File: src/rtl/gcd_stream_ctrl.sv
// Stream front-end for an external GCD core: queues operand pairs, short-circuits
// trivial pairs, issues the rest to the core and returns results with a timeout flag.
module gcd_stream_ctrl #(
   parameter int NBits   = 16,
   parameter int DEPTH   = 4,
   parameter int TIMEOUT = 64
) (
   input  logic             clk,
   input  logic             rst,
   input  logic             in_valid,
   output logic             in_ready,
   input  logic [NBits-1:0] in_x,
   input  logic [NBits-1:0] in_y,
   output logic             gcd_start,
   output logic [NBits-1:0] gcd_xi,
   output logic [NBits-1:0] gcd_yi,
   input  logic             gcd_rdy,
   input  logic [NBits-1:0] gcd_xo,
   output logic             out_valid,
   input  logic             out_ready,
   output logic [NBits-1:0] out_gcd,
   output logic [NBits-1:0] out_x,
   output logic [NBits-1:0] out_y,
   output logic             out_err,
   output logic             busy
);

   localparam int PW = (DEPTH > 1) ? $clog2(DEPTH) : 1;
   localparam int CW = $clog2(TIMEOUT + 1);

   typedef enum logic [1:0] {IDLE, ISSUE, WAIT, OUT} state_t;

   logic [NBits-1:0] mem_x [DEPTH];
   logic [NBits-1:0] mem_y [DEPTH];
   logic [PW-1:0]    wr_ptr_reg, rd_ptr_reg;
   logic [PW:0]      count_reg, count_next;
   logic             full, empty, push, pop;
   logic [NBits-1:0] head_x, head_y;

   state_t           state_reg, state_next;
   logic [NBits-1:0] x_reg, x_next, y_reg, y_next;
   logic [NBits-1:0] gcd_reg, gcd_next;
   logic             err_reg, err_next;
   logic [CW-1:0]    cnt_reg, cnt_next, cnt_inc;
   logic             rdy_q_reg, done;

   assign full   = (count_reg == (PW+1)'(DEPTH));
   assign empty  = (count_reg == '0);
   assign push   = in_valid && !full;
   assign pop    = (state_reg == IDLE) && !empty;
   assign head_x = mem_x[rd_ptr_reg];
   assign head_y = mem_y[rd_ptr_reg];

   always_ff @(posedge clk) begin
      if (push) begin
         mem_x[wr_ptr_reg] <= in_x;
         mem_y[wr_ptr_reg] <= in_y;
      end
   end

   always_comb begin
      count_next = count_reg;
      if (push && !pop)
         count_next = count_reg + 1'b1;
      else if (pop && !push)
         count_next = count_reg - 1'b1;
   end

   // Only a fresh rising edge of the core's ready counts as completion.
   assign done    = (state_reg == WAIT) && gcd_rdy && !rdy_q_reg;
   assign cnt_inc = cnt_reg + CW'(1);

   always_comb begin
      state_next = state_reg;
      x_next     = x_reg;
      y_next     = y_reg;
      gcd_next   = gcd_reg;
      err_next   = err_reg;
      cnt_next   = cnt_reg;
      case (state_reg)
         IDLE: begin
            if (!empty) begin
               x_next = head_x;
               y_next = head_y;
               if (head_x == '0 || head_y == '0) begin
                  gcd_next   = head_x + head_y;
                  err_next   = 1'b0;
                  state_next = OUT;
               end else if (head_x == head_y) begin
                  gcd_next   = head_x;
                  err_next   = 1'b0;
                  state_next = OUT;
               end else begin
                  state_next = ISSUE;
               end
            end
         end
         ISSUE: begin
            cnt_next   = '0;
            state_next = WAIT;
         end
         WAIT: begin
            if (done) begin
               gcd_next   = gcd_xo;
               err_next   = 1'b0;
               state_next = OUT;
            end else if (cnt_inc == CW'(TIMEOUT)) begin
               gcd_next   = '0;
               err_next   = 1'b1;
               state_next = OUT;
            end else begin
               cnt_next = cnt_inc;
            end
         end
         OUT: begin
            if (out_ready)
               state_next = IDLE;
         end
         default: state_next = IDLE;
      endcase
   end

   always_ff @(posedge clk) begin
      if (rst) begin
         state_reg  <= IDLE;
         wr_ptr_reg <= '0;
         rd_ptr_reg <= '0;
         count_reg  <= '0;
         x_reg      <= '0;
         y_reg      <= '0;
         gcd_reg    <= '0;
         err_reg    <= 1'b0;
         cnt_reg    <= '0;
         rdy_q_reg  <= 1'b0;
      end else begin
         state_reg  <= state_next;
         count_reg  <= count_next;
         x_reg      <= x_next;
         y_reg      <= y_next;
         gcd_reg    <= gcd_next;
         err_reg    <= err_next;
         cnt_reg    <= cnt_next;
         rdy_q_reg  <= gcd_rdy;
         if (push)
            wr_ptr_reg <= wr_ptr_reg + 1'b1;
         if (pop)
            rd_ptr_reg <= rd_ptr_reg + 1'b1;
      end
   end

   assign in_ready  = !full;
   assign gcd_start = (state_reg == ISSUE);
   assign gcd_xi    = (state_reg == ISSUE || state_reg == WAIT) ? x_reg : '0;
   assign gcd_yi    = (state_reg == ISSUE || state_reg == WAIT) ? y_reg : '0;
   assign out_valid = (state_reg == OUT);
   assign out_gcd   = gcd_reg;
   assign out_x     = x_reg;
   assign out_y     = y_reg;
   assign out_err   = err_reg;
   assign busy      = (state_reg != IDLE) || !empty;

endmodule
File: config.mk
export PLATFORM = asap7
export DESIGN_NAME = gcd_stream_ctrl
export DESIGN_NICKNAME = d
export VERILOG_FILES = /design/src/rtl/gcd_stream_ctrl.sv
export SDC_FILE = /design/constraint.sdc
export NUM_CORES = 1
export LEC_CHECK = 0
export BUFFER_PORTS_ARGS = -buffer_cell BUFx4_ASAP7_75t_R
export CAP_MARGIN = 20
export CORE_UTILIZATION = 35
export CORNER = WC
export DETAILED_ROUTE_END_ITERATION = 12
export GPL_TIMING_DRIVEN = 0
export SYNTH_ARGS = -nofsm -noshare
export SYNTH_HDL_FRONTEND = slang
export SYNTH_SLANG_ARGS = --single-unit
File: constraint.sdc
# times in ps, capacitances in fF
create_clock -name clk -period 1375 [get_ports clk]
set_clock_uncertainty 15 [all_clocks]
set_input_delay 68.75 -clock clk [delete_from_list [all_inputs] [get_ports clk]]
set_output_delay 68.75 -clock clk [all_outputs]
set_load 0.5 [all_outputs]
==> results of run 1 <==
-- logic make-up (layout without fill, tap and decap cells) --
group,count (synthesis),in the layout,synth area share (%)
AND/OR/NAND/NOR,458,458,26.1
AO/OA/AOI/OAI,329,329,23.4
buffers and inverters,258,508,10.5
flip-flops,196,196,36.3
XOR/XNOR,26,26,2.65
adder cells (fa/ha/maj),12,12,1.05
-- report_power, final --
part	total (µW)	internal, µW	switching, µW
Sequential	260	223	36.6
Clock	129	72.6	56.7
Combinational	432	226	204
Total	822	521	298
-- area by class of cell --
cell class,count,share of cell area [%]
well taps,156,2.39
multi-input cells,825,44.1
clock buffers,23,2.91
inverters,132,3.07
repair buffers,218,10.4
clock inverters,9,1.37
plain buffers,126,5.66
flip-flops and latches,196,30.1
-- cells in the final DEF, fill, tap and decap left out, drive strengths merged, types with 11 or more instances in the layout --
master and count:
OA211 104, XNOR2 20, OR3 50, NAND2 101
OR2 27, OAI21 12, AND2 26, INV 134
AND3 22, AO21 146, AOI211 14, BUF 367
NOR2 189, MAJ 11, DFFHQN 196, OR4 28
-- per-layer routing --
layer	up-vias	GRT usage (%)	part of all wire [%]
M7	-	0	0
M6	0	0	0
M5	0	1.98	2.6
M4	100	2.54	8.3
M3	689	18.9	48
M2	6589	23.1	41
M1	4740	-	-
-- per-stage QoR --
stage	util [%]	power [µW]
4_1_cts	42.6	822
2_1_floorplan	-	598
3_5_place_dp	39.5	692
3_3_place_gp	39.5	691
6_report	42.6	822
5_1_grt	42.6	850
-- worst max-delay path by stage --
stage | start | endpoint | slack [ps] | depth (start not counted)
after floorplan | flip-flop | out_gcd[12] | 573 | 17
after global placement | flip-flop | out_gcd[12] | 495 | 17
after detailed placement | flip-flop | out_gcd[12] | 498 | 17
after CTS | flip-flop | out_gcd[12] | 485 | 17
after global routing | flip-flop | out_gcd[12] | 450 | 17
final | flip-flop | out_gcd[12] | 476 | 17
-- critical path: cells and delay by family (launching register included) --
family / cells / cell delay, ps
simple gates: 5 / 251
buf+inv: 5 / 197
flops: 1 / 114
compound gates: 6 / 261
fa+ha+maj: 1 / 47
==> results by stage, run 1 <==
Worst setup path:
- Traced cell by cell, the critical path runs through BUFx6f -> BUFx2 -> AND2x2 -> AOI211x1 -> OAI22x1 -> INVx1 -> FAx1 -> INVx1 -> OR3x1 -> AND4x1 -> AOI211x1 -> AOI211x1 -> OR4x1 -> AND5x1 -> AO221x1 -> OA211x2 -> BUFx3.
- Data on the critical path is required at its endpoint by 1486 ps.
- The cell type with the highest occurrence count on the critical path is AOI211x1_ASAP7_75t_R.
- The number of cell instances on the worst register-to-register path is 17.
- The critical path capture point type is a flip-flop.
- Of all nets on the critical path, the largest fanout is 10.
- The slowest stage of the critical path belongs to the cell DFFHQNx1_ASAP7_75t_R.
- The capturing point of the worst reg2reg path is out_gcd[12].
- Data on the critical path arrives at its endpoint at 1010 ps.
- STA classifies the critical path startpoint as a flip-flop.
- The largest single stage delay on the critical path is 114 ps.
- The setup check on the worst reg-to-reg path leaves a slack of 476 ps.
- The critical path is of the reg2reg type.

Min path:
- The worst hold path was traced through 5 stages.
- The type of the worst min-delay path is in2reg.
- The worst hold path terminates at out_gcd[7].
- The start point of the worst hold path is gcd_xo[7].

Routing:
- The routed design has 4310 µm of wire.
- In the routed design, unresolved DRC markers number 0.
- The amount of wire on M4 after detailed routing is 359 µm.
- The remaining antenna violation count is 0.
- The number of DRC markers in iteration 0 is 225.
- In the routed layout, each cell is associated on average with a via count of 7.19.
- The pre-antenna-repair detailed-routing pass consisted of 4 iterations.
- In the detailed route, the total length drawn on M3 is 2050 µm.
- Summing over every cut layer, the via total after detailed routing is 12100.
- The routed length on M2 is 1790 µm.
- The post-detailed-route wirelength per cell is 2.56 µm.

Synthesis:
- The post-synthesis net count is 1333.
- The mean area per synthesized cell is 0.123 µm².
- Counting every instance in the synthesized netlist gives 1279.
- The cell with the most instances after synthesis is DFFHQNx1_ASAP7_75t_R.
- After synthesis, the cell types taking the most area are DFFHQNx1_ASAP7_75t_R (36%), NOR2x1_ASAP7_75t_R (10%), AO21x1_ASAP7_75t_R (8.1%), OA211x2_ASAP7_75t_R (7.7%), NAND2x1_ASAP7_75t_R (5.6%).
- The sequential fraction of the synthesis area is 36.3%.
- The share of the synthesized area in the top cell type is 36.3%.
- In this run, distinct cell masters in the synthesized netlist total 40.
- Sorting the synthesized cells by how often they occur yields DFFHQNx1_ASAP7_75t_R (196), NOR2x1_ASAP7_75t_R (189), AO21x1_ASAP7_75t_R (146).
- Of all flip-flops after synthesis, the portion carrying an async set or reset was 0%.
- For this run, the number of Yosys warnings is 1.
- The area of the mapped netlist is 158 µm².
- Counting flops and latches in the post-synthesis netlist gives 196.
- The most area-hungry cell type in the Yosys netlist is DFFHQNx1_ASAP7_75t_R.
- Among all flip-flop cells after synthesis, the most frequent one is DFFHQNx1_ASAP7_75t_R.

Clocking:
- Counting along the longest clock path gives a buffer depth of 2.
- The clock reaches the later pin of the worst-skew pair after 135 ps.
- TritonCTS built the clock tree.
- The clock root buffer is BUFx4_ASAP7_75t_R.
- The clock transition at the registers of the reported paths is 30 ps.
- The post-cts sizing count is 0.
- The CTS sink count is 196.
- Hold repair after CTS inserted 82 buffers.
- The TritonCTS buffer count is 17.
- The H-tree level count is 4.
- In this run the post-CTS setup repair buffer count came out at 0.

STA:
- The measured slew at the worst slew-check pin is 114 ps.
- The timing-limited maximum frequency is 1.11 GHz.
- Setup violations remaining at the end of the flow were counted as 0.
- Setup repair after global routing left no endpoint under its margin.
- The final critical delay including setup and external delays is 899 ps.
- The hold violation total from the final report was 0.
- The relative max-transition margin is 64.4%.
- The number of max-slew violations in the final report is 0.
- The setup total negative slack is 0 ps.
- The tightest hold path in the finished design has a slack of 12.8 ps.
- Once routing completed, OpenROAD measured the worst setup slack at 476 ps.
- The post-route clock period utilization is 65.4%.

Run:
- The number of maximum-capacitance constraint violations is 0.

Floorplan:
- The floorplan has 78 rows.
- The area enclosed by the die boundary is 539 µm².
- The effective utilization at floorplan is 35.3%.
- The total area inside the core boundary comes to 446 µm².
- The total I/O pin count is 138.
- The horizontal extent of the die is 23.2 µm.
- The height of the die is 23.2 µm.

Place:
- Port buffering added 136 buffers.
- Detailed placement finished with a half-perimeter wire length of 3320 µm.
- Counting tap cells, the placed design contains a total of 1571 instances.
- The placed cell area is 176 µm².
- The congestion estimate from routability-driven global placement came to 0.592.
- OpenSTA, run right after detailed placement, puts the worst setup slack at 498 ps.

GRT:
- The overall routing resource usage is 9.58%.
- The maximum number of pins on one net before global-route repair is 20.
- The aggregate global routing overflow is 0.
- The global-route wire length before repair is 6250 µm.
- The via count of the first global-routing pass is 10800.

Power:
- VDD sags by at most 0.00148 V.
- The power per cell area is 4320 mW/mm².
- The leakage power is 2.43 µW.

Final layout:
- Once layout is done, the placed cells without fillers occupy 190 µm².
- The area of combinational cells with multiple inputs is 83.8 µm².
- The number of nets in the final layout is 1570.
- Relative to the synthesized area, the layout overhead comes to 20.7%.
- The antenna diode count is 0.
- The finished layout holds 1685 standard cells, fillers aside.
- The fraction of final layout cells sized beyond drive strength 1 is 38.8%.
- The number of fillers in the final layout is 2320.
- The sequential cells in the finished layout cover a total of 57.2 µm².
- The largest registers in the layout are mem_x x64, mem_y x64.

Run status:
- The flow ran to the end, and the final reports show no timing, DRC or antenna violations.
Power figures use the tool's default switching activity.
==> inputs of run 2 (changes only) <==
Settings changed: ABC_AREA from default to 1.
Clock period 1375 ps to 785 ps, I/O delays scaled along.
==> run 2 against run 1 <==
Effect of this change: combinational power grew 110%; synthesized area is 4.1% higher; flip-flop and latch count unchanged; final cell count up 3.2%.
==> results by stage, run 2 <==
STA:
- Setup violations remaining at the end of the flow were counted as 0.
- The number of max-slew violations in the final report is 0.
- At the pin with the least slew margin, the transition time is 158 ps.
- The final hold slack is 4.73 ps.
- After routing, the total negative slack on setup checks comes to 0 ps.
- The worst path uses 91.5% of the clock period.
- The hold violation total from the final report is 0.
- The relative max-transition margin is 50.5%.
- The timing-limited maximum frequency is 1.39 GHz.
- Setup repair after global routing left no endpoint under its margin.
- The final critical delay including setup and external delays is 718 ps.

Final layout:
- The number of fillers in the final layout is 2416.
- The number of nets in the final layout is 1625.
- The top cell types in the final layout, fill and taps aside, are NOR2x1_ASAP7_75t_R (229), OA21x2_ASAP7_75t_R (206), NAND2x1_ASAP7_75t_R (196), DFFHQNx1_ASAP7_75t_R (196), BUFx2_ASAP7_75t_R (141).
- Leaving out fill and tap cells, the most frequent cell in the layout is NOR2x1_ASAP7_75t_R.
- Cells with a size suffix above 1 make up 38.6% of the layout.
- The repair_antennas step left the layout with diodes totalling 0.
- The largest registers in the layout are mem_x x64, mem_y x64.
- The layout overhead on the synthesized area is 19.8%.

Synthesis:
- Sequential cells were found to cover 34.9% of the synthesized design area.
- The dominant register cell in the synthesized netlist is DFFHQNx1_ASAP7_75t_R.
- The area of the mapped netlist is 164 µm².
- In the post-synthesis netlist, the biggest area contributors are DFFHQNx1_ASAP7_75t_R (35%), OA21x2_ASAP7_75t_R (13%), NOR2x1_ASAP7_75t_R (12%), NAND2x1_ASAP7_75t_R (10%), OAI21x1_ASAP7_75t_R (7.9%).
- Yosys instantiated no cell more often than NOR2x1_ASAP7_75t_R.
- Counting flops and latches in the post-synthesis netlist gives 196.
- The count of cell types in the netlist is 31.
- The post-synthesis net count is 1383.
- Counting instances in the post-synthesis netlist gives the leading cell types as NOR2x1_ASAP7_75t_R (229), OA21x2_ASAP7_75t_R (206), DFFHQNx1_ASAP7_75t_R (196), NAND2x1_ASAP7_75t_R (196), INVx1_ASAP7_75t_R (115).
- The mean area per synthesized cell is 0.123 µm².
- Synthesis produced 1329 cells.
- The most area-hungry cell type in the Yosys netlist is DFFHQNx1_ASAP7_75t_R.
- The async set-or-reset flop fraction in the synthesized netlist is 0%.
- The count of warnings emitted by yosys is 1.
- The share of the synthesized area in the top cell type is 34.9%.

Routing:
- The post-detailed-route wirelength per cell is 2.40 µm.
- Summed over all nets, wire length on M3 after detailed routing comes to 1950 µm.
- The first routing iteration left 112 violations.
- The per-cell via count in the routed design is 6.71.
- After detailed routing, the wire length on M2 is 1830 µm.
- The uppermost layer routed is M5.
- The amount of wire on M4 after detailed routing is 324 µm.
- The routed design has 4180 µm of wire.
- The first detailed-routing pass took 4 iterations.
- The remaining antenna violation count is 0.
- The routed layout has 11700 vias.
- The post-detailed-route DRC marker count is 0.

Clocking:
- The CTS sink count is 196.
- The clock passes through at most 2 buffers.
- TritonCTS built the clock tree.
- After clock tree synthesis, the clock-pin slew on the worst setup and hold paths is 21 ps.
- The later pin in the worst-skew pair is clocked with a latency of 119 ps.
- The cell sitting at the root of the clock tree is a BUFx8_ASAP7_75t_R.
- The H-tree was split into 4 levels.
- The TritonCTS buffer count is 17.

Min path:
- The startpoint identified for the worst hold timing path is in_y[15].
- The worst hold path belongs to the class in2reg.

Worst setup path:
- The nature of the critical path startpoint is a flip-flop.
- STA puts the critical path data arrival time at 793 ps.
- Data on the critical path is required at its endpoint by 859 ps.
- The worst setup path is of the reg2reg kind.
- The largest fanout of any net on the critical path is 10.
- STA classifies the critical path endpoint as a flip-flop.

Floorplan:
- In this run the standard cell core region covers 461 µm².
- The area enclosed by the die boundary is 559 µm².
- The horizontal extent of the die is 23.6 µm.
- The cell row count is 79.
- The initial utilization of the core area, before any placement, comes to 35.6%.
- The height of the die is 23.6 µm.
- 138 I/O pins were placed.

Power:
- The worst-case IR drop observed on VDD is 0.00322 V.
- The leakage power is 2.53 µW.
- Dividing total power by cell area gives a power density of 7900 mW/mm².

GRT:
- The via count of the first global-routing pass is 10800.
- The overall routing resource usage is 9.15%.
- The global-route wire length before repair is 6280 µm.
- The maximum number of pins on one net before global-route repair is 17.
- The aggregate global routing overflow is 0.

Run:
- The number of maximum-capacitance constraint violations is 0.

Place:
- The detailed placement HPWL is 3220 µm.
- In this run the tool buffered the top-level ports with 136 buffer cells.
- The routability congestion estimate is 0.564.

Run status:
- The run finished with clean final reports.
-- run 2: layer usage --
metal / up-vias / track usage (%)
M1: 4742 / -
M4: 67 / 2.11
M2: 6371 / 22.8
M6: 0 / 0
M3: 495 / 17.8
M7: - / 0
M5: 0 / 1.87
-- run 2: power by group --
part / leakage, µW / total [µW] / switching (µW) / internal (µW)
clock: 0.154 / 240 / 92.2 / 147
sequential: 0.601 / 414 / 50.8 / 363
combinational: 1.77 / 899 / 496 / 401
total: 2.53 / 1550 / 639 / 911
-- run 2: path summary, 6_finish.rpt --
path	end	slack [ps]	cells past startpoint
setup / recovery	out_gcd[4]	67	14
hold / removal	mem_y[1][15]	5	5
setup reg to reg	out_gcd[4]	67	14
hold reg to reg	cnt_reg[6]	78	2
-- run 2: final cells by class --
type	instances	area, µm²	share of cell area [%]
multi-input combinational	938	93.9	47.8
sequential	196	57.2	29.1
timing repair buffer	223	20.2	10.3
buffer	75	7.54	3.84
clock buffer	26	6.90	3.51
inverter	120	5.45	2.78
tap	158	4.61	2.35
clock inverter	3	0.744	0.378
-- run 2: cells by family (layout without fill, tap and decap cells) --
kind of cell / Yosys count / after routing / share of synthesized area (%)
AOI/OAI and AO/OA: 407 / 407 / 26.8
xor gates and xnor gates: 22 / 22 / 2.15
adders and majority gates: 2 / 2 / 0.204
buffers and inverters: 195 / 447 / 7.92
DFF: 196 / 196 / 34.9
and+or+nand+nor: 507 / 507 / 28.1
-- run 2: critical path, cell delays in order, from the launching register on --
cell,delay (ps)
DFFHQNx1_ASAP7_75t_R,91
BUFx12f_ASAP7_75t_R,41
INVx8_ASAP7_75t_R,16
BUFx6f_ASAP7_75t_R,37
BUFx6f_ASAP7_75t_R,43
NOR2x1_ASAP7_75t_R,23
OAI22x1_ASAP7_75t_R,56
NOR2x1_ASAP7_75t_R,49
FAx1_ASAP7_75t_R,89
NOR3x1_ASAP7_75t_R,59
OAI21x1_ASAP7_75t_R,44
XOR2x2_ASAP7_75t_R,46
NOR2x1_ASAP7_75t_R,15
OA21x2_ASAP7_75t_R,42
AOI21x1_ASAP7_75t_R,17
-- run 2: what timing repair did --
item,4_1_cts,5_1_grt
setup buffers,0,0
setup endpoints to repair,0,0
endpoints found under the hold margin,153,0
resized for setup,0,0
hold buffers,87,0
-- run 2: stage by stage --
| stage | util [%] | area (µm²) | total power (µW) | setup WS (ps) | std cells |
|---|---|---|---|---|---|
| after floorplan | - | 164 | 1140 | 152 | 1329 |
| after global placement | 39.6 | 182 | 1310 | 65.9 | 1623 |
| after detailed placement | 39.6 | 182 | 1320 | 68.9 | 1623 |
| after CTS | 42.6 | 196 | 1560 | 65.7 | 1739 |
| after global routing | 42.6 | 196 | 1620 | 35.4 | 1739 |
| final | 42.6 | 196 | 1550 | 66.7 | 1739 |
==> inputs of run 3 (changes only) <==
Settings changed: CORE_ASPECT_RATIO from default to 1.25.
==> run 3 against run 2 <==
Effect of this change: sequential share of layout area decreased by 0.21 points; final area increased by 0.73%; clock power increased by 5%; core utilization about the same; flip-flop and latch count unchanged; critical path depth unchanged; sequential power about the same; die area about the same; non-clock buffer count unchanged.
==> results by stage, run 3 (synthesis gave the netlist of run 2 again) <==
STA:
- Summed over all failing endpoints, the final setup total negative slack is 0 ps.
- Of the available clock period, the critical path in the final layout requires 94.0%.
- Setup repair after global routing left no endpoint under its margin.
- The relative max-transition margin is 51.3%.
- The timing-limited maximum frequency is 1.35 GHz.
- The measured slew at the worst slew-check pin is 156 ps.
- The final hold slack is 5.11 ps.
- The number of max-slew violations in the final report is 0.
- The final critical delay including setup and external delays is 738 ps.
- The hold violation total from the final report is 0.
- The number of endpoints failing setup at the final stage is 0.

Floorplan:
- The die is 26.2 µm tall.
- The horizontal extent of the die is 21.4 µm.
- 138 I/O pins were placed.
- Row generation in the floorplan step produced 89 rows.
- The floorplan step defined a die boundary enclosing 560 µm².
- The floorplan step defined a core boundary enclosing 465 µm².
- The effective utilization at floorplan is 35.3%.

Run status:
- The run finished with clean final reports.

Routing:
- After detailed routing, the M3 layer carries 2070 µm of wire.
- For this block, wires on M2 add up to 1710 µm.
- The number of DRC markers in iteration 0 is 108.
- The post-detailed-route wirelength per cell is 2.35 µm.
- Across all layers, the routed design uses 11800 vias.
- The per-cell via count in the routed design is 6.71.
- The remaining antenna violation count is 0.
- The first detailed-routing pass ran for 4 iterations.
- For this block, the routed nets add up to 4130 µm of wire.
- The post-detailed-route DRC marker count is 0.
- The amount of wire on M4 after detailed routing is 274 µm.

GRT:
- The aggregate global routing overflow is 0.
- Entering global routing, the biggest net connects 19 pins.
- The first global-routing pass estimated 6200 µm of wire.
- The via count of the first global-routing pass is 10900.
- The overall routing resource usage is 9.10%.

Place:
- The count of buffers from port buffering is 136.
- Summed over all nets, the half-perimeter wirelength after detailed placement is 3230 µm.
- The routability congestion estimate is 0.565.
- In this run, placement finished with an instance count of 1643.

Clocking:
- The CTS sink count is 196.
- TritonCTS built the clock tree.
- The H-tree level count is 4.
- Clock latency on the worst-skew pair, taken at its later pin, is 119 ps.
- The clock transition at the registers of the reported paths is 22 ps.
- The root buffer cell chosen for the clock tree is BUFx8_ASAP7_75t_R.
- After clock tree synthesis, the setup repair step added 0 buffers.
- The post-cts sizing count is 0.
- The longest clock path from root to sink contains 2 buffers.
- The TritonCTS buffer count is 17.

Min path:
- Along the worst hold path, the cell count comes to 5.
- The tightest min-delay check is of the in2reg type.

Final layout:
- The antenna diode count is 0.
- The final non-filler cell total is 1762.
- For this run, the share of the core covered by cells in the final layout is 42.6%.
- Leaving out fill and tap cells, the most frequent cell in the layout is NOR2x1_ASAP7_75t_R.
- The layout overhead on the synthesized area is 20.7%.
- The number of nets in the final layout is 1625.
- The top cell types in the final layout, fill and taps aside, are NOR2x1_ASAP7_75t_R (229), OA21x2_ASAP7_75t_R (206), NAND2x1_ASAP7_75t_R (196), DFFHQNx1_ASAP7_75t_R (196), BUFx2_ASAP7_75t_R (138).
- The fraction of final layout cells sized beyond drive strength 1 is 38.8%.
- The largest registers in the layout are mem_x x64, mem_y x64.

Worst setup path:
- The critical setup path kind is reg2reg.
- The nature of the critical path startpoint is a flip-flop.
- The critical path capture point type is a flip-flop.
- Of all nets on the critical path, the largest fanout is 10.
- Counting cells, the worst reg-to-reg path comes to 14.
- At the worst endpoint, the required time is 861 ps.
- STA puts the critical path data arrival time at 814 ps.

Power:
- The leakage power is 2.54 µW.
- Power spread over the standard cell area amounts to 7910 mW/mm².
- The worst-case IR drop observed on VDD is 0.00252 V.

Run:
- The number of maximum-capacitance constraint violations is 0.
==> run 3: cell count changes in the layout (fill, tap and decap cells not counted), sizes merged <==
| cell | change |
|---|---|
| BUF | -5 |
| INV | +6 |
| CKINVDC | +2 |
==> run 3: report_power, final <==
| part | leakage, µW | total [µW] | internal, µW | switching (µW) |
|---|---|---|---|---|
| logic | 1.77 | 899 | 401 | 497 |
| clock network | 0.164 | 252 | 148 | 103 |
| registers | 0.601 | 414 | 363 | 50.6 |
==> run 3: through the flow <==
stage	cell area (µm²)	power, µW	setup slack [ps]
3_3_place_gp	183	1310	57.9
6_report	198	1560	46.8
2_1_floorplan	164	1140	152
4_1_cts	198	1570	50.8
3_5_place_dp	183	1320	57.7
5_1_grt	198	1630	24.2
==> run 3: critical path: stages (launching register included) <==
cell and delay (ps):
DFFHQNx1_ASAP7_75t_R 91, BUFx12f_ASAP7_75t_R 40, INVx8_ASAP7_75t_R 16, BUFx6f_ASAP7_75t_R 38, BUFx6f_ASAP7_75t_R 45, NOR2x1_ASAP7_75t_R 23
OAI22x1_ASAP7_75t_R 50, INVx1_ASAP7_75t_R 60, FAx1_ASAP7_75t_R 98, NOR3x1_ASAP7_75t_R 59, OAI21x1_ASAP7_75t_R 43, OA21x2_ASAP7_75t_R 50
AND2x2_ASAP7_75t_R 33, OAI21x1_ASAP7_75t_R 18, AOI21x1_ASAP7_75t_R 18
==> run 3: cell type report <==
class / count / area [µm²]
Buffer: 75 / 7.54
Clock buffer: 21 / 6.50
Clock inverter: 11 / 2.00
Fill cell: 2425 / 267
Inverter: 120 / 5.45
Multi-Input combinational cell: 938 / 93.9
Sequential cell: 196 / 57.2
Tap cell: 178 / 5.19
Timing Repair Buffer: 223 / 20.2
==> run 3: what timing repair did <==
action,CTS,global route
hold endpoints to repair,153,0
hold buffers,87,0
endpoints found under the setup margin,0,0
==> run 3: metal layers <==
layer	vias up	share of wire [%]	global-route usage, %
M1	4745	-	-
M2	6510	41	20.4
M3	490	50	19.4
M4	74	6.6	2.06
M5	0	2.2	2.20
M6	0	0	0
M7	-	0	0
==> run 3: final timing paths <==
path,startpoint,slack [ps],endpoint
worst max-delay path,flip-flop,47,out_gcd[8]
worst min-delay path,gcd_xo[5],5,out_gcd[5]
worst max register to register,flip-flop,47,out_gcd[8]
worst min register to register,cnt_reg[6],78,cnt_reg[6]
